==> config.mk <==
export PLATFORM = ihp-sg13g2
export DESIGN_NAME = sram_controller
export DESIGN_NICKNAME = d
export VERILOG_FILES = /design/src/rtl/sram_ctrl_pkg.sv /design/src/rtl/sram_phase_counter.sv /design/src/rtl/sram_controller.sv
export SDC_FILE = /design/constraint.sdc
export NUM_CORES = 1
export LEC_CHECK = 0
export ABC_AREA = 1
export BUFFER_PORTS_ARGS = -buffer_cell sg13g2_buf_2
export CAP_MARGIN = 20
export CORE_MARGIN = 18
export CORE_UTILIZATION = 46
export DETAILED_ROUTE_END_ITERATION = 8
export PLACE_DENSITY = 0.78
export SETUP_SLACK_MARGIN = 0.02
export SYNTH_ARGS = -nofsm -noshare
export SYNTH_HDL_FRONTEND = slang
export SYNTH_SLANG_ARGS = --single-unit
==> constraint.sdc <==
create_clock -name clk -period 0.9 [get_ports clk]
set_input_delay 0.18 -clock clk [delete_from_list [all_inputs] [get_ports clk]]
set_output_delay 0.18 -clock clk [all_outputs]
set_load 0.005 [all_outputs]
==> src/rtl/sram_ctrl_pkg.sv <==
// ---------------------------------------------------------------------------
// sram_ctrl_pkg
// Shared definitions for the MEM-stage SRAM controller: the access state
// enum, the default parameter values and a small state-classification helper.
// No ports (package).
// ---------------------------------------------------------------------------
package sram_ctrl_pkg;

  // One state per half-word phase plus the idle and completion states
  typedef enum logic [2:0] {
    IDLE  = 3'd0,
    RD_LO = 3'd1,
    RD_HI = 3'd2,
    WR_LO = 3'd3,
    WR_HI = 3'd4,
    DONE  = 3'd5
  } state_t;

  localparam int DEF_PHASE_CYCLES = 2;
  localparam int DEF_BASE_ADDR    = 1024;
  localparam int DEF_ADDR_W       = 18;

  // True for the states in which the phase counter is running
  function automatic logic in_phase(input state_t s);
    return (s == RD_LO) || (s == RD_HI) || (s == WR_LO) || (s == WR_HI);
  endfunction

endpackage

==> src/rtl/sram_phase_counter.sv <==
// ---------------------------------------------------------------------------
// sram_phase_counter
// Counts 0 .. PHASE_CYCLES-1 inside one half-word phase and flags the last
// count so the controller knows when to advance. The count wraps to zero on
// its last value so consecutive phases start cleanly.
//
// Ports:
//   clk   - clock, rising edge
//   rst   - asynchronous active-low reset
//   clear - hold the counter at zero (controller not inside a phase)
//   last  - high on the final cycle of the current phase
// ---------------------------------------------------------------------------
module sram_phase_counter
  import sram_ctrl_pkg::*;
#(
  parameter int PHASE_CYCLES = DEF_PHASE_CYCLES
) (
  input  logic clk,
  input  logic rst,
  input  logic clear,
  output logic last
);

  localparam int CW = $clog2(PHASE_CYCLES);

  logic [CW-1:0] count;

  assign last = (count == CW'(PHASE_CYCLES - 1));

  // Free-running inside a phase, wrapping on the last count; held at zero
  // whenever the controller is idle or completing an access.
  always_ff @(posedge clk or negedge rst) begin
    if (!rst) begin
      count <= '0;
    end else if (clear || last) begin
      count <= '0;
    end else begin
      count <= count + CW'(1);
    end
  end

endmodule

==> src/rtl/sram_controller.sv <==
// ---------------------------------------------------------------------------
// sram_controller
// Sequences 32-bit MEM-stage loads/stores onto a 16-bit asynchronous SRAM as
// two half-word phases (low half first). While an access is in flight
// `ready` is low; the top level ORs ~ready into the pipeline freeze.
//
// Optional feature: define SRAM_READ_BUFFER_EN to add a single-entry read
// buffer (valid, word-index tag, 32-bit data). A read hitting the buffer
// goes straight from IDLE to DONE.
//
// Ports:
//   clk          - clock, rising edge
//   rst          - asynchronous active-low reset
//   rd_en        - load request
//   wr_en        - store request (wins when both enables are high)
//   addr         - byte address; bits [1:0] ignored
//   wdata        - store value
//   rdata        - load result, valid in DONE and held until the next load
//   ready        - high when no access is in flight
//   sram_addr    - SRAM half-word address
//   sram_dq_out  - write data driven to the SRAM
//   sram_dq_oe   - high while the controller drives the data pins
//   sram_dq_in   - read data from the SRAM
//   sram_we_n    - active-low SRAM write strobe
// ---------------------------------------------------------------------------
module sram_controller
  import sram_ctrl_pkg::*;
#(
  parameter int PHASE_CYCLES = DEF_PHASE_CYCLES,
  parameter int BASE_ADDR    = DEF_BASE_ADDR,
  parameter int ADDR_W       = DEF_ADDR_W
) (
  input  logic              clk,
  input  logic              rst,
  input  logic              rd_en,
  input  logic              wr_en,
  input  logic [31:0]       addr,
  input  logic [31:0]       wdata,
  output logic [31:0]       rdata,
  output logic              ready,
  output logic [ADDR_W-1:0] sram_addr,
  output logic [15:0]       sram_dq_out,
  output logic              sram_dq_oe,
  input  logic [15:0]       sram_dq_in,
  output logic              sram_we_n
);

  localparam int WIDX_W = ADDR_W - 1;

  state_t            state;
  state_t            next_state;
  logic              phase_last;
  logic              hit;
  logic              start_access;
  logic              hit_done;
  logic [WIDX_W-1:0] req_widx;
  logic [WIDX_W-1:0] widx_q;
  logic              hi_q;
  logic [31:0]       wdata_q;
  logic [15:0]       lo_q;
  logic [31:0]       buf_word;

  // Word index relative to the SRAM window; the byte offset falls out of the
  // shift and the upper bits are truncated to the SRAM word-address width.
  assign req_widx = WIDX_W'((addr - 32'(BASE_ADDR)) >> 2);

  // The half-word select is the address LSB, so it also picks the data lane.
  assign sram_addr   = {widx_q, hi_q};
  assign sram_dq_out = hi_q ? wdata_q[31:16] : wdata_q[15:0];

  assign start_access = (state == IDLE) &&
                        ((next_state == RD_LO) || (next_state == WR_LO));
  assign hit_done     = (state == IDLE) && (next_state == DONE);

  sram_phase_counter #(
    .PHASE_CYCLES(PHASE_CYCLES)
  ) u_phase_counter (
    .clk  (clk),
    .rst  (rst),
    .clear(!in_phase(state)),
    .last (phase_last)
  );

  // State register
  always_ff @(posedge clk or negedge rst) begin
    if (!rst) begin
      state <= IDLE;
    end else begin
      state <= next_state;
    end
  end

  // Next-state and strobe decode. The write strobe is released on the last
  // cycle of each write phase so address and data stay stable past the
  // rising edge of we_n.
  always_comb begin
    next_state = state;
    ready      = 1'b0;
    sram_dq_oe = 1'b0;
    sram_we_n  = 1'b1;
    unique case (state)
      IDLE: begin
        ready = ~(rd_en | wr_en);
        if (wr_en) begin
          next_state = WR_LO;
        end else if (rd_en) begin
          next_state = hit ? DONE : RD_LO;
        end
      end
      RD_LO: begin
        if (phase_last) next_state = RD_HI;
      end
      RD_HI: begin
        if (phase_last) next_state = DONE;
      end
      WR_LO: begin
        sram_dq_oe = 1'b1;
        sram_we_n  = phase_last;
        if (phase_last) next_state = WR_HI;
      end
      WR_HI: begin
        sram_dq_oe = 1'b1;
        sram_we_n  = phase_last;
        if (phase_last) next_state = DONE;
      end
      DONE: begin
        ready      = 1'b1;
        next_state = IDLE;
      end
      default: begin
        next_state = IDLE;
      end
    endcase
  end

  // Request latch and read assembly. The address and store value are
  // captured as IDLE is left so a dropped request still completes. The low
  // read half is parked until the high half arrives, and rdata changes only
  // when a load enters DONE.
  always_ff @(posedge clk or negedge rst) begin
    if (!rst) begin
      widx_q  <= '0;
      hi_q    <= 1'b0;
      wdata_q <= '0;
      lo_q    <= '0;
      rdata   <= '0;
    end else begin
      if (start_access) begin
        widx_q  <= req_widx;
        wdata_q <= wdata;
        hi_q    <= 1'b0;
      end else if (((state == RD_LO) || (state == WR_LO)) && phase_last) begin
        hi_q <= 1'b1;
      end
      if ((state == RD_LO) && phase_last) begin
        lo_q <= sram_dq_in;
      end
      if ((state == RD_HI) && phase_last) begin
        rdata <= {sram_dq_in, lo_q};
      end else if (hit_done) begin
        rdata <= buf_word;
      end
    end
  end

`ifdef SRAM_READ_BUFFER_EN
  logic              buf_valid;
  logic [WIDX_W-1:0] buf_tag;
  logic [31:0]       buf_data;

  assign hit      = buf_valid && (buf_tag == req_widx);
  assign buf_word = buf_data;

  // Read buffer: a completed SRAM read refills the entry; a store to the
  // buffered word refreshes its data as the store enters DONE so a later
  // hit never returns stale data.
  always_ff @(posedge clk or negedge rst) begin
    if (!rst) begin
      buf_valid <= 1'b0;
      buf_tag   <= '0;
      buf_data  <= '0;
    end else if ((state == RD_HI) && phase_last) begin
      buf_valid <= 1'b1;
      buf_tag   <= widx_q;
      buf_data  <= {sram_dq_in, lo_q};
    end else if ((state == WR_HI) && phase_last && buf_valid &&
                 (buf_tag == widx_q)) begin
      buf_data <= wdata_q;
    end
  end
`else
  assign hit      = 1'b0;
  assign buf_word = '0;
`endif

endmodule

# Yosys cells after proc, flatten, opt, wreduce, memory -nomap -nowiden
# Cells that the tools add are included.
dict set report word_totals {
  register_bits 102
  input_bits 84
  output_inout_bits 69
  wordCells 51
}
dict set report classes {
  n_addsub 2
  eq_ne 8
  n_mux 15
  bitwise 2
  n_reduce_logical 17
}
# operator count
set op_table {}
lappend op_table {{32-bit 2-to-1 mux} 2}
lappend op_table {{19-bit by 11-bit subtractor with 19-bit output (second input constant)} 1}
lappend op_table {{16-bit 2-to-1 mux} 1}
lappend op_table {{3-bit 2-to-1 mux} 5}
lappend op_table {{3-bit one-hot mux with 4 select lines} 1}
lappend op_table {{3-bit by 2-bit equality test with 1-bit output (second input constant)} 3}
lappend op_table {{3-bit equality test (second input constant)} 3}
lappend op_table {{3-bit by 1-bit equality test with 1-bit output (second input constant)} 2}
lappend op_table {{1-bit logical OR} 6}
lappend op_table {{1-bit logical AND} 5}
lappend op_table {{1-bit 2-to-1 mux} 5}
lappend op_table {{2-bit nonzero test} 2}
lappend op_table {{2-bit OR reduction} 2}
lappend op_table {{3-bit zero test} 1}
lappend op_table {{1-bit one-hot mux with 2 select lines} 1}
lappend op_table {{1-bit adder (second input constant)} 1}
lappend op_table {{1-bit zero test} 1}
lappend op_table {{1-bit NOT} 1}
lappend op_table {{1-bit OR} 1}

# Longest topological paths before layout
# Gate-level depths: netlist of run 1.
dict set report logic_depth {
  depth_word 7
  ltp_mapped 8
  depth_no_buf 7
}

# By module
# From an unflattened synthesis of run 1, not the netlist that was laid out.
dict set report unflattened {
  hier_cells 345
  area_unflattened_um2 7743.9
}
# mod instances cells_per_inst area_per_inst_um2
set by_module_without_submodules {}
lappend by_module_without_submodules {sram_controller 1 343 7684.0}
lappend by_module_without_submodules {sram_phase_counter 1 2 59.9}

# Worst setup path after synthesis of run 1
# Ideal clock, no wire load.
dict set report synth_timing {
  path_type {register to output}
  startpoint {register hi_q}
  endpoint {output port sram_dq_out[10]}
  arrival_time_ns 0.769
  required_ns 0.720
  slack_ns -0.049
  path_stages_with_launch 4
  path_buffers 2
  path_cell_list {dfrbpq_1 > buf_1 > buf_1 > mux2_1}
}
dict set report synth_between {
  elab_chain_cells 1
}
# element line_no
set synth_rtl {}
lappend synth_rtl {{start: declaration} sram_controller.sv:58} ;# logic hi_q;
lappend synth_rtl {{start signal: assignment} sram_controller.sv:143} ;# hi_q <= 1'b0;
lappend synth_rtl {{start signal: assignment} sram_controller.sv:151} ;# hi_q <= 1'b0;
lappend synth_rtl {{start signal: assignment} sram_controller.sv:153} ;# hi_q <= 1'b1;
lappend synth_rtl {{16-bit 2-to-1 mux} sram_controller.sv:69} ;# assign sram_dq_out = hi_q ? wdata_q[31:16] : wdata_q[15:0];
lappend synth_rtl {{end: declaration} sram_controller.sv:42} ;# output logic [15:0] sram_dq_out,
# Every way passes these cells.

# Worst setup path after layout of run 1
dict set report layout_timing {
  startpoint {register state[1]}
  endpoint {output port sram_dq_oe}
}
dict set report layout_between {
  elab_chain_cells 3
  elab_cells_between_ends 4
  classes_between {eq/ne: 2; mux: 1; reduce/logical: 1}
}
# element line_no
set layout_rtl {}
lappend layout_rtl {{start: declaration} sram_controller.sv:50} ;# state_t state;
lappend layout_rtl {{start signal: assignment} sram_controller.sv:89} ;# state <= next_state;
lappend layout_rtl {{3-bit by 2-bit equality test with 1-bit output / 3-bit equality test (equally long branches)} sram_controller.sv:101} ;# unique case (state)
lappend layout_rtl {{2-bit OR reduction (no line) *} --}
lappend layout_rtl {{1-bit 2-to-1 mux *} sram_controller.sv:101}
lappend layout_rtl {{end: declaration} sram_controller.sv:43} ;# output logic sram_dq_oe,
# Mark *: on every way between the ends. The rest lies on a longest branch, timed or not.

==> reports/results.md, run 1 <==
| Quantity | Reported | Unit |
| --- | --- | --- |
| Total via count after detailed routing | 3281 | - |
| Fill count | 689 | - |
| Largest vdd supply drop | 0.0182 | V |
| Slowest cell on crit path | sg13g2_dfrbpq_2 | - |
| Required time of the critical path | 0.72 | ns |
| Post-Syn Area per Cell | 22.3 | um2 |
| Family with the most delay on the worst path | buffers and inverters | - |
| Storage element area | 0.00500 | mm2 |
| Ordered cell list for the critical path | nor2_2, buf_2, nand2_1, o21ai_1, buf_2, buf_2 | - |
| Area after DPL | 0.00967 | mm2 |
| Wire length of the first global-routing pass | 24500 | um |
| TritonCTS Sinks | 102 | - |
| Violated checks | fanout limit, setup timing | - |
| Via count of the first global-routing pass | 3476 | - |
| Final Net Count | 678 | - |
| Largest net degree at the start of global routing | 17 | - |
| Headroom to the max-slew limit | 90.8 | % |
| Tap cells | 0 | - |
| Maximum buffer depth of the clock tree | 2 | - |
| Most common flop cell mapped by yosys | sg13g2_dfrbpq_1 | - |
| Arrival @ worst endpoint | 1.06 | ns |
| Final HPWL DP | 12200 | um |
| Endpoints failing setup | 120 | - |
| Remaining design rule violation count | 0 | - |
| Clock transition at the register clock pins on the worst setup and hold paths after CTS | 0.04 | ns |
| Busiest grt layer | Metal2 | - |
| Number of cells produced by synthesis | 345 | - |
| Kind of end point of the critical path | output port | - |
| Hold Path Cell Cnt | 3 | - |
| Summed negative setup slack over all endpoints | -20.88 | ns |
| Worst-Skew Late Latency | 0.33 | ns |
| Antenna fix cells | 0 | - |
| Leakage power summed over all cells | 0.409 | uW |
| Grt total ovfl | 0 | - |
| Area growth syn-to-layout | 46.5 | % |
| Post-place setup slack | -0.104 | ns |
| Max-Cap Viols | 0 | - |
| Min Tclk post-route | 1.24 | ns |
| GR Util Metal2 | 22.7 | % |
| Synth cell types | 20 | - |
| DRT Pass-1 Iters | 4 | - |
| Quantity of I/O buffers inserted on ports | 137 | - |
| Crit path depth | 6 | - |
| Type of the most critical hold path | in2reg | - |
| Core occupancy in the finished layout | 70.3 | % |
| Total wire length after detailed routing | 16600 | um |
| Worst path buffer plus inverter count | 3 | - |
| Type of origin of the critical path | flip-flop | - |
| Most used standard cells in the synthesized netlist | sg13g2_dfrbpq_1, sg13g2_mux2_1, sg13g2_nand2_1, sg13g2_o21ai_1, sg13g2_inv_1 | - |
| Maximum fanout along the worst path | 2 | - |
| Seq/Total Area, Yosys | 64.9 | % |
| Fin cells | 602 | - |
| Cell row count | 33 | - |
| Routed vias/inst | 5.45 | - |
| Hold-fix buffer count after cts | 0 | - |
| Vertical extent of the die | 165 | um |
| Number of antenna violations at the first check in global routing | 0 | - |
| Power density relative to cell area | 1790 | mW/mm2 |
| Clock tree skew after final layout | 0.00611 | ns |
| TritonCTS buffer count | 17 | - |
| Library cell appearing most often on the critical path | sg13g2_buf_2 | - |
| Violation count after the first detailed-routing iteration | 139 | - |
| Area used by multi-input combinational logic | 0.00244 | mm2 |
| Routability Congestion | 0.507 | - |
| Reg-to-reg setup timing slack | -0.22 | ns |
| Number of top-level pins | 153 | - |
| Avg WL per Cell | 27.5 | um |
| Floorplan core area | 0.0160 | mm2 |
| Metal4 Use GR | 0.0839 | % |
| CTS tree | built | - |
| Min setup slack post-route | -0.341 | ns |
| Net Count, Synth | 429 | - |
| Share of layout cells above drive strength 1 | 40.5 | % |
| Number of max-fanout violations in the final report | 1 | - |
| Placed instance count | 546 | - |
| Unrepaired setup endpoints after global routing | yes | - |
| CTS HTree Levels | 4 | - |
| Area contributors post-synth | sg13g2_dfrbpq_1, sg13g2_mux2_1, sg13g2_o21ai_1 | - |
| Outcome | finished, violations left | - |
| WS Path Type | reg2out | - |
| Die Footprint | 0.0273 | mm2 |
| Horizontal die dimension | 165 | um |
| Top achievable clock speed | 806 | MHz |
| Ys Warns | 1 | - |
| Grt Metal3 use | 10.4 | % |
| Share of the clock period used by the worst path after layout | 138 | % |
| Root Buffer Master | sg13g2_buf_4 | - |
| Max-slew violations | 0 | - |
| Most frequently used cell type in the post-synthesis netlist | sg13g2_dfrbpq_1 | - |
| Longest individual stage delay on the worst path | 0.20 | ns |
| Starting Density | 48.0 | % |
| Worst-margin pin slew | 0.230 | ns |
| Post-synthesis instance area | 0.00770 | mm2 |
| Synthesized flop and latch total | 102 | - |
| Antenna-violating nets left | 0 | - |
| Area share of the leading cell type in the synthesized netlist | 64.9 | % |
| Cells on worst reg2reg path | 10 | - |
| Total GRT Usage | 7.96 | % |
| Final count of hold timing violations | 0 | - |
| Dominant cell type by area after synthesis | sg13g2_dfrbpq_1 | - |
| Post-route cell area | 0.0113 | mm2 |
==> kinds of logic (layout without fill, tap and decap cells) <==
kind of cell / count (synthesis) / after routing / share of synthesized area [%]
XOR/XNOR: 5 / 5 / 0.943
flip-flops: 102 / 102 / 64.9
AO/OA/AOI/OAI: 49 / 49 / 5.87
AND/OR/NAND/NOR: 70 / 70 / 7.12
multiplexers: 72 / 72 / 17.0
buffers and inverters: 47 / 304 / 4.17
==> through the flow <==
stage	total power (uW)	hold slack [ns]
global placement	15400	0.273
finish	20100	0.0370
global route	21100	0.00712
detailed placement	15600	0.277
floorplan	12800	0.258
CTS	19300	0.0229
==> tightest hold or removal path, stage by stage <==
cell and delay [ns]:
sg13g2_buf_2 0.06, sg13g2_inv_1 0.04, sg13g2_o21ai_1 0.06
==> registers in the layout (all words and copies together) (netlist names) <==
signal and count:
rdata 32, wdata_q 32, u_phase_counter.last 1, lo_q 16, widx_q 17, hi_q 1, state 3
==> power by group <==
group,switching [uW],total [uW],internal (uW)
Clock,1130,2510,1370
Combinational,2620,7490,4870
Sequential,841,10100,9300
==> area by class of cell <==
type                    count  area share [%]
clock inverters            10           0.483
repair buffers            248            28.3
multi-input cells         196            21.7
flip-flops and latches    102            44.4
clock buffers              17            3.48
inverters                  29            1.67
==> final timing paths <==
path | endpoint | startpoint
setup / recovery | sram_dq_oe | state[1]
hold reg to reg | rdata[28] | rdata[28]
max in group asynchronous | lo_q[1] | rst
hold / removal | rdata[28] | sram_dq_in[12]
min in group asynchronous | rdata[11] | rst
setup reg to reg | widx_q[8] | state[1]
==> repair_timing <==
| item | in CTS | in global routing |
|---|---|---|
| resized for setup | 66 | 44 |
| pin swaps | 13 | 16 |
| setup endpoints to repair | 111 | 120 |
| setup buffers | 33 | 9 |
==> layout by cell type, fill, tap and decap left out, drive strengths merged <==
cell type,count
nor2b,2
a21oi,7
buf,265
o21ai,40
nand2b,1
nand4,1
nand2,48
xor2,2
mux2,72
dfrbpq,102
nor3,1
nand3,6
a21o,2
inv,39
nor2,11
xnor2,3
==> layer usage <==
metal / up-vias / share of wire (%) / wire length, um
Metal5: - / 0 / 0
Metal4: 0 / 1.1 / 183
Metal3: 29 / 36 / 5920
Metal2: 1509 / 63 / 10500
Metal1: 1743 / - / -
Power figures use the tool's default switching activity.
==> run 2: changes to the inputs <==
CELL_PAD_IN_SITES_DETAIL_PLACEMENT = 0   (was not set)
CELL_PAD_IN_SITES_GLOBAL_PLACEMENT = 1   (was not set)
CORE_UTILIZATION = 37   (was 46)
PLACE_DENSITY = not set   (was 0.78)
PLACE_DENSITY_LB_ADDON = 0.1   (was not set)
==> reports/results.md, run 2 (synthesized netlist as in run 1, its figures left out) <==
| Quantity | Reported | Unit | Change |
| --- | --- | --- | --- |
| Outcome | finished, violations left | - |  |
| Violated checks | fanout limit, setup timing | - |  |
| Maximum buffer depth of the clock tree | 2 | - | unchanged |
| Number of top-level pins | 153 | - | unchanged |
| Total wire length after detailed routing | 15900 | um | -4.2% |
| Post-place setup slack | -0.106 | ns | -0.00163 ns |
| Kind of end point of the critical path | output port | - |  |
| Headroom to the max-slew limit | 93.4 | % | +2.6 points |
| Clock transition at the register clock pins on the worst setup and hold paths after CTS | 0.03 | ns | about the same |
| Number of antenna violations at the first check in global routing | 0 | - | unchanged |
| Largest net degree at the start of global routing | 17 | - | unchanged |
| Clock tree skew after final layout | 0.00806 | ns | +0.00195 ns |
| Grt total ovfl | 0 | - | unchanged |
| Routed vias/inst | 5.23 | - | -4.0% |
| Worst-Skew Late Latency | 0.29 | ns | -0.04 ns |
| Tap cells | 0 | - | unchanged |
| Share of the clock period used by the worst path after layout | 130 | % | -8.0 points |
| Cells on worst reg2reg path | 14 | - | +4 |
| Leakage power summed over all cells | 0.635 | uW | +55% |
| Final HPWL DP | 12000 | um | -2.3% |
| WS Path Type | reg2out | - |  |
| Max-Cap Viols | 0 | - | unchanged |
| Type of origin of the critical path | flip-flop | - |  |
| Most common cell after layout, fill and taps aside | sg13g2_buf_2 | - |  |
| Cell row count | 37 | - | +12% |
| Antenna fix cells | 0 | - | unchanged |
| Final count of hold timing violations | 0 | - | unchanged |
| Unrepaired setup endpoints after global routing | yes | - |  |
| Top achievable clock speed | 855 | MHz | +6.1% |
| Floorplan core area | 0.0201 | mm2 | +25% |
| Required time of the critical path | 0.72 | ns | about the same |
| Remaining design rule violation count | 0 | - | unchanged |
| Min setup slack post-route | -0.270 | ns | +0.0716 ns |
| Total via count after detailed routing | 3177 | - | -3.2% |
| Share of layout cells above drive strength 1 | 40.9 | % | +0.33 points |
| Placed instance count | 546 | - | unchanged |
| CTS HTree Levels | 4 | - | unchanged |
| TritonCTS buffer count | 17 | - | unchanged |
| Top flop regs | rdata: 32 flops, wdata_q: 32 flops, widx_q: 17 flops | - |  |
| Starting Density | 38.3 | % | -9.6 points |
| Fill count | 1025 | - | +49% |
| Via count of the first global-routing pass | 3552 | - | +2.2% |
| Antenna-violating nets left | 0 | - | unchanged |
| Die Footprint | 0.0325 | mm2 | +19% |
| Fin cells | 607 | - | +0.83% |
| Maximum fanout along the worst path | 2 | - | unchanged |
| DRT Pass-1 Iters | 4 | - | unchanged |
| Area after DPL | 0.00971 | mm2 | +0.49% |
| Min Tclk post-route | 1.17 | ns | -0.0716 ns |
| Vertical extent of the die | 180 | um | +9.0% |
| Power density relative to cell area | 1840 | mW/mm2 | +3.0% |
| Total GRT Usage | 6.52 | % | -1.4 points |
| Hold Path Cell Cnt | 2 | - | -1 |
| Post-layout total power | 21600 | uW | +7.2% |
| Number of max-fanout violations in the final report | 1 | - | unchanged |
| Type of the most critical hold path | in2reg | - |  |
| Hold-fix buffer count after cts | 0 | - | unchanged |
| Root Buffer Master | sg13g2_buf_8 | - |  |
| Quantity of I/O buffers inserted on ports | 137 | - | unchanged |
| Storage element area | 0.00500 | mm2 | unchanged |
| Area growth syn-to-layout | 52.5 | % |  |
| Avg WL per Cell | 26.2 | um | -5.0% |
| Post-route cell area | 0.0117 | mm2 | +4.1% |
| Area used by multi-input combinational logic | 0.00246 | mm2 | +0.52% |
| TritonCTS Sinks | 102 | - | unchanged |
| Commonest non-fill, non-tap cells in the layout | sg13g2_buf_2, sg13g2_dfrbpq_1, sg13g2_mux2_1, sg13g2_buf_1, sg13g2_o21ai_1 | - |  |
| Worst-margin pin slew | 0.166 | ns | -0.0642 ns |
| Arrival @ worst endpoint | 0.99 | ns | -0.07 ns |
| Wire length of the first global-routing pass | 24300 | um | -0.83% |
| Routability Congestion | 0.535 | - | +5.6% |
| Violation count after the first detailed-routing iteration | 97 | - | -30% |
| CTS tree | built | - |  |
| Largest vdd supply drop | 0.0194 | V | +6.8% |
| Endpoints failing setup | 118 | - | -1.7% |
| Final Net Count | 683 | - | +0.74% |
| Horizontal die dimension | 180 | um | +9.0% |
| Max-slew violations | 0 | - | unchanged |
-- run 2: changes by cell type in the layout (fill, tap and decap cells not counted), moves of 2 or more --
| cell | delta |
|---|---|
| sg13g2_buf_8 | -18 |
| sg13g2_buf_16 | +19 |
| sg13g2_buf_2 | +2 |
| sg13g2_buf_4 | -2 |
| sg13g2_nand2_1 | -5 |
| sg13g2_nand2_2 | +5 |
| sg13g2_buf_1 | +4 |
-- run 2: worst paths after layout --
kind	start	endpoint	slack (ns)
setup reg to reg	state[1]	state[1]	-0.23
hold / removal	wdata[22]	wdata_q[22]	0.08
hold reg to reg	lo_q[1]	lo_q[1]	0.29
max in group asynchronous	rst	wdata_q[29]	0.46
setup / recovery	state[1]	sram_dq_oe	-0.27
min in group asynchronous	rst	lo_q[1]	0.23
-- run 2: area by class of cell --
type | instances | area share, %
clock inverter | 10 | 0.464
clock buffer | 17 | 6.39
sequential | 102 | 42.6
timing repair buffer | 253 | 28.0
inverter | 29 | 1.53
multi-input combinational | 196 | 20.9
-- run 2: metrics by stage --
stage / hold WS [ns] / utilization [%] / TNS, ns
3_5_place_dp: 0.274 / 48.4 / -2.79
2_1_floorplan: 0.258 / - / -0.0514
5_1_grt: 0.0377 / 58.5 / -17.46
6_report: 0.0764 / 58.5 / -10.45
3_3_place_gp: 0.275 / 48.4 / -1.28
4_1_cts: 0.0630 / 55.9 / -5.06
-- run 2: report_power, final --
group,internal [uW],switching [uW]
sequential,9310,767
clock,2690,1350
combinational,4950,2510
-- run 2: metal layers --
metal	wire, um	vias to the layer above	track usage [%]
Metal1	-	1758	-
Metal5	0	-	0
Metal3	6920	18	10.5
Metal2	8920	1401	16.2
Metal4	45	0	0.0683
-- run 2: timing repair --
item / CTS / global route
endpoints found under the hold margin: 0 / 0
pin swaps: 11 / 13
resized for setup: 56 / 45
setup buffers: 29 / 13
setup endpoints to repair: 109 / 120
-- run 2: critical path, stage by stage (launching register included) --
cell and delay, ns:
sg13g2_dfrbpq_2 0.20, sg13g2_inv_4 0.03, sg13g2_nor2_2 0.05, sg13g2_buf_2 0.09, sg13g2_inv_2 0.03, sg13g2_o21ai_1 0.11, sg13g2_buf_2 0.11, sg13g2_buf_2 0.07
==> run 3: changes to the inputs <==
CORE_ASPECT_RATIO = 1.5   (was not set)
SLEW_MARGIN = 20   (was not set)
==> reports/results.md, run 3 (synthesized netlist as in run 1, its figures left out) <==
| Quantity | Reported | Unit | Change |
| --- | --- | --- | --- |
| Total GRT Usage | 6.64 | % | +0.11 points |
| Vertical extent of the die | 213 | um | +18% |
| Min Tclk post-route | 1.16 | ns | -0.0111 ns |
| Longest individual stage delay on the worst path | 0.21 | ns | about the same |
| Number of antenna violations at the first check in global routing | 0 | - | unchanged |
| End of the worst register-to-register path | wdata_q[14] | - |  |
| Number of max-fanout violations in the final report | 1 | - | unchanged |
| Worst-margin pin slew | 0.200 | ns | +0.0346 ns |
| Library cell appearing most often on the critical path | sg13g2_buf_2 | - |  |
| WL Metal2 | 8490 | um | -4.8% |
| Antenna fix cells | 0 | - | unchanged |
| Grt total ovfl | 0 | - | unchanged |
| Power density relative to cell area | 1830 | mW/mm2 | -0.29% |
| Hold Path Cell Cnt | 2 | - | unchanged |
| WS Path Type | reg2out | - |  |
| Share of the clock period used by the worst path after layout | 129 | % | -1.2 points |
| Maximum buffer depth of the clock tree | 2 | - | unchanged |
| Reg-to-reg setup timing slack | -0.06 | ns | +0.17 ns |
| Slowest cell on crit path | sg13g2_dfrbpq_2 | - |  |
| Ordered cell list for the critical path | buf_8, inv_2, buf_2, o21ai_1, buf_1, buf_2 | - |  |
| Part of the power in the clock network | 18.9 | % | +0.2 points |
| Post-place setup slack | -0.130 | ns | -0.0246 ns |
| Hold-fix buffer count after cts | 0 | - | unchanged |
| Cells on worst reg2reg path | 8 | - | -6 |
| Core occupancy in the finished layout | 57.2 | % | -1.2 points |
| Final Net Count | 664 | - | -2.8% |
| Max-slew violations | 0 | - | unchanged |
| Via count of the first global-routing pass | 3473 | - | -2.2% |
| Total wire length after detailed routing | 15700 | um | -0.91% |
| Internal Pwr Total | 16800 | uW | -0.93% |
| Worst-Skew Late Latency | 0.30 | ns | about the same |
| Top achievable clock speed | 863 | MHz | +0.96% |
| Final count of hold timing violations | 0 | - | unchanged |
| Starting Density | 37.8 | % | -0.55 points |
| Endpoints failing setup | 72 | - | -39% |
| Post-route cell area | 0.0117 | mm2 | -0.68% |
| TritonCTS Sinks | 102 | - | unchanged |
| Type of origin of the critical path | flip-flop | - |  |
| Number of top-level pins | 153 | - | unchanged |
| Root Buffer Master | sg13g2_buf_8 | - |  |
| Tap cells | 0 | - | unchanged |
| Arrival @ worst endpoint | 0.98 | ns | about the same |
| Proportion of power drawn by combinational gates | 33.9 | % | -0.7 points |
| Start point of the worst hold path | addr[6] | - |  |
| Most common cell after layout, fill and taps aside | sg13g2_buf_2 | - |  |
| Wire length of the first global-routing pass | 23900 | um | -1.6% |
| Final HPWL DP | 12000 | um | +0.42% |
| Fin cells | 588 | - | -3.1% |
| Proportion of power drawn by flip-flops and latches | 47.2 | % | +0.5 points |
| Die Footprint | 0.0327 | mm2 | +0.66% |
| Antenna-violating nets left | 0 | - | unchanged |
| Largest vdd supply drop | 0.0364 | V | +88% |
| Storage element area | 0.00500 | mm2 | about the same |
| Remaining design rule violation count | 0 | - | unchanged |
| Total via count after detailed routing | 3133 | - | -1.4% |
| Fill count | 1090 | - | +6.3% |
| Violated checks | fanout limit, setup timing | - |  |
| Type of the most critical hold path | in2reg | - |  |
| CTS tree | built | - |  |
| DRT Pass-1 Iters | 4 | - | unchanged |
| Area after DPL | 0.00977 | mm2 | +0.64% |
| Reg2Reg Launch Point | state[0] | - |  |
| Placed instance count | 546 | - | unchanged |
| Headroom to the max-slew limit | 92.0 | % | -1.4 points |
| Unrepaired setup endpoints after global routing | yes | - |  |
| Avg WL per Cell | 26.8 | um | +2.3% |
| Post-layout total power | 21400 | uW | -0.96% |
| Family with the most delay on the worst path | buffers and inverters | - |  |
| Maximum fanout along the worst path | 3 | - | +1 |
| Top flop regs | rdata: 32 flops, wdata_q: 32 flops, widx_q: 17 flops | - |  |
| Clock transition at the register clock pins on the worst setup and hold paths after CTS | 0.03 | ns | about the same |
| Violation count after the first detailed-routing iteration | 143 | - | +47% |
| Kind of end point of the critical path | output port | - |  |
| Outcome | finished, violations left | - |  |
| Leakage power summed over all cells | 0.653 | uW | +2.9% |
| Area used by multi-input combinational logic | 0.00246 | mm2 | +0.30% |
| Share of layout cells above drive strength 1 | 41.8 | % | +0.98 points |
| Routability Congestion | 0.533 | - | -0.32% |
| TritonCTS buffer count | 17 | - | unchanged |
| P_sw | 4570 | uW | -1.1% |
| Area growth syn-to-layout | 51.4 | % |  |
| Min setup slack post-route | -0.259 | ns | +0.0111 ns |
| Cell row count | 46 | - | +24% |
| Max-Cap Viols | 0 | - | unchanged |
| Clock tree skew after final layout | 0.00275 | ns | -0.00531 ns |
| Horizontal die dimension | 154 | um | -15% |
| Metal3 wire length | 7170 | um | +3.7% |
| Switching power share of the total | 21.4 | % | -0.029 points |
| Floorplan core area | 0.0204 | mm2 | +1.5% |
| CTS HTree Levels | 4 | - | unchanged |
| Metal4 wire len | 76 | um | +69% |
| Required time of the critical path | 0.72 | ns | about the same |
| Worst path buffer plus inverter count | 5 | - | unchanged |
| Quantity of I/O buffers inserted on ports | 137 | - | unchanged |
| Commonest non-fill, non-tap cells in the layout | sg13g2_buf_2, sg13g2_dfrbpq_1, sg13g2_mux2_1, sg13g2_o21ai_1, sg13g2_buf_1 | - |  |
| Routed vias/inst | 5.33 | - | +1.8% |
| Largest net degree at the start of global routing | 17 | - | unchanged |
| Worst-case hold path end point | widx_q[4] | - |  |
run 3: cell types whose count changed in the layout (fill, tap and decap cells not counted), sizes merged:
| cell | delta |
|---|---|
| buf | -19 |
run 3: what timing repair did:
item,4_1_cts,5_1_grt
setup buffers,16,10
resized for setup,45,52
setup endpoints to repair,102,118
pin swaps,1,8
run 3: worst max path at each step:
stage,from,end,slack [ns],cells after the start
final,state[0],sram_dq_oe,-0.26,6
after detailed placement,addr[10],widx_q[16],-0.13,8
after global routing,state[1],sram_dq_oe,-0.34,7
after global placement,addr[10],widx_q[16],-0.08,8
after CTS,state[1],sram_dq_oe,-0.30,7
after floorplan,addr[10],widx_q[16],-0.03,7
run 3: layer usage:
metal,part of all wire [%],GRT usage (%)
Metal2,54,16.5
Metal3,46,10.7
Metal4,0.48,0
Metal5,0,0
run 3: through the flow:
stage / hold WS, ns / setup TNS, ns
2_1_floorplan: 0.258 / -0.0514
3_3_place_gp: 0.276 / -1.62
3_5_place_dp: 0.281 / -3.50
4_1_cts: 0.0425 / -8.21
5_1_grt: 0.0516 / -10.0
6_report: 0.0751 / -4.82
run 3: power groups by stage:
stage | clock network (uW) | registers, uW | logic [uW]
floorplan | 0 | 9920 | 2880
global placement | 0 | 10100 | 5380
detailed placement | 0 | 10100 | 5470
CTS | 4150 | 10100 | 6380
global route | 4300 | 10300 | 7840
finish | 4050 | 10100 | 7240
run 3: cell type report:
type,count,area share (%)
Clock buffer,17,6.43
Clock inverter,10,0.467
Inverter,29,1.53
Multi-Input combinational cell,196,21.1
Sequential cell,102,42.9
Timing Repair Buffer,234,27.5
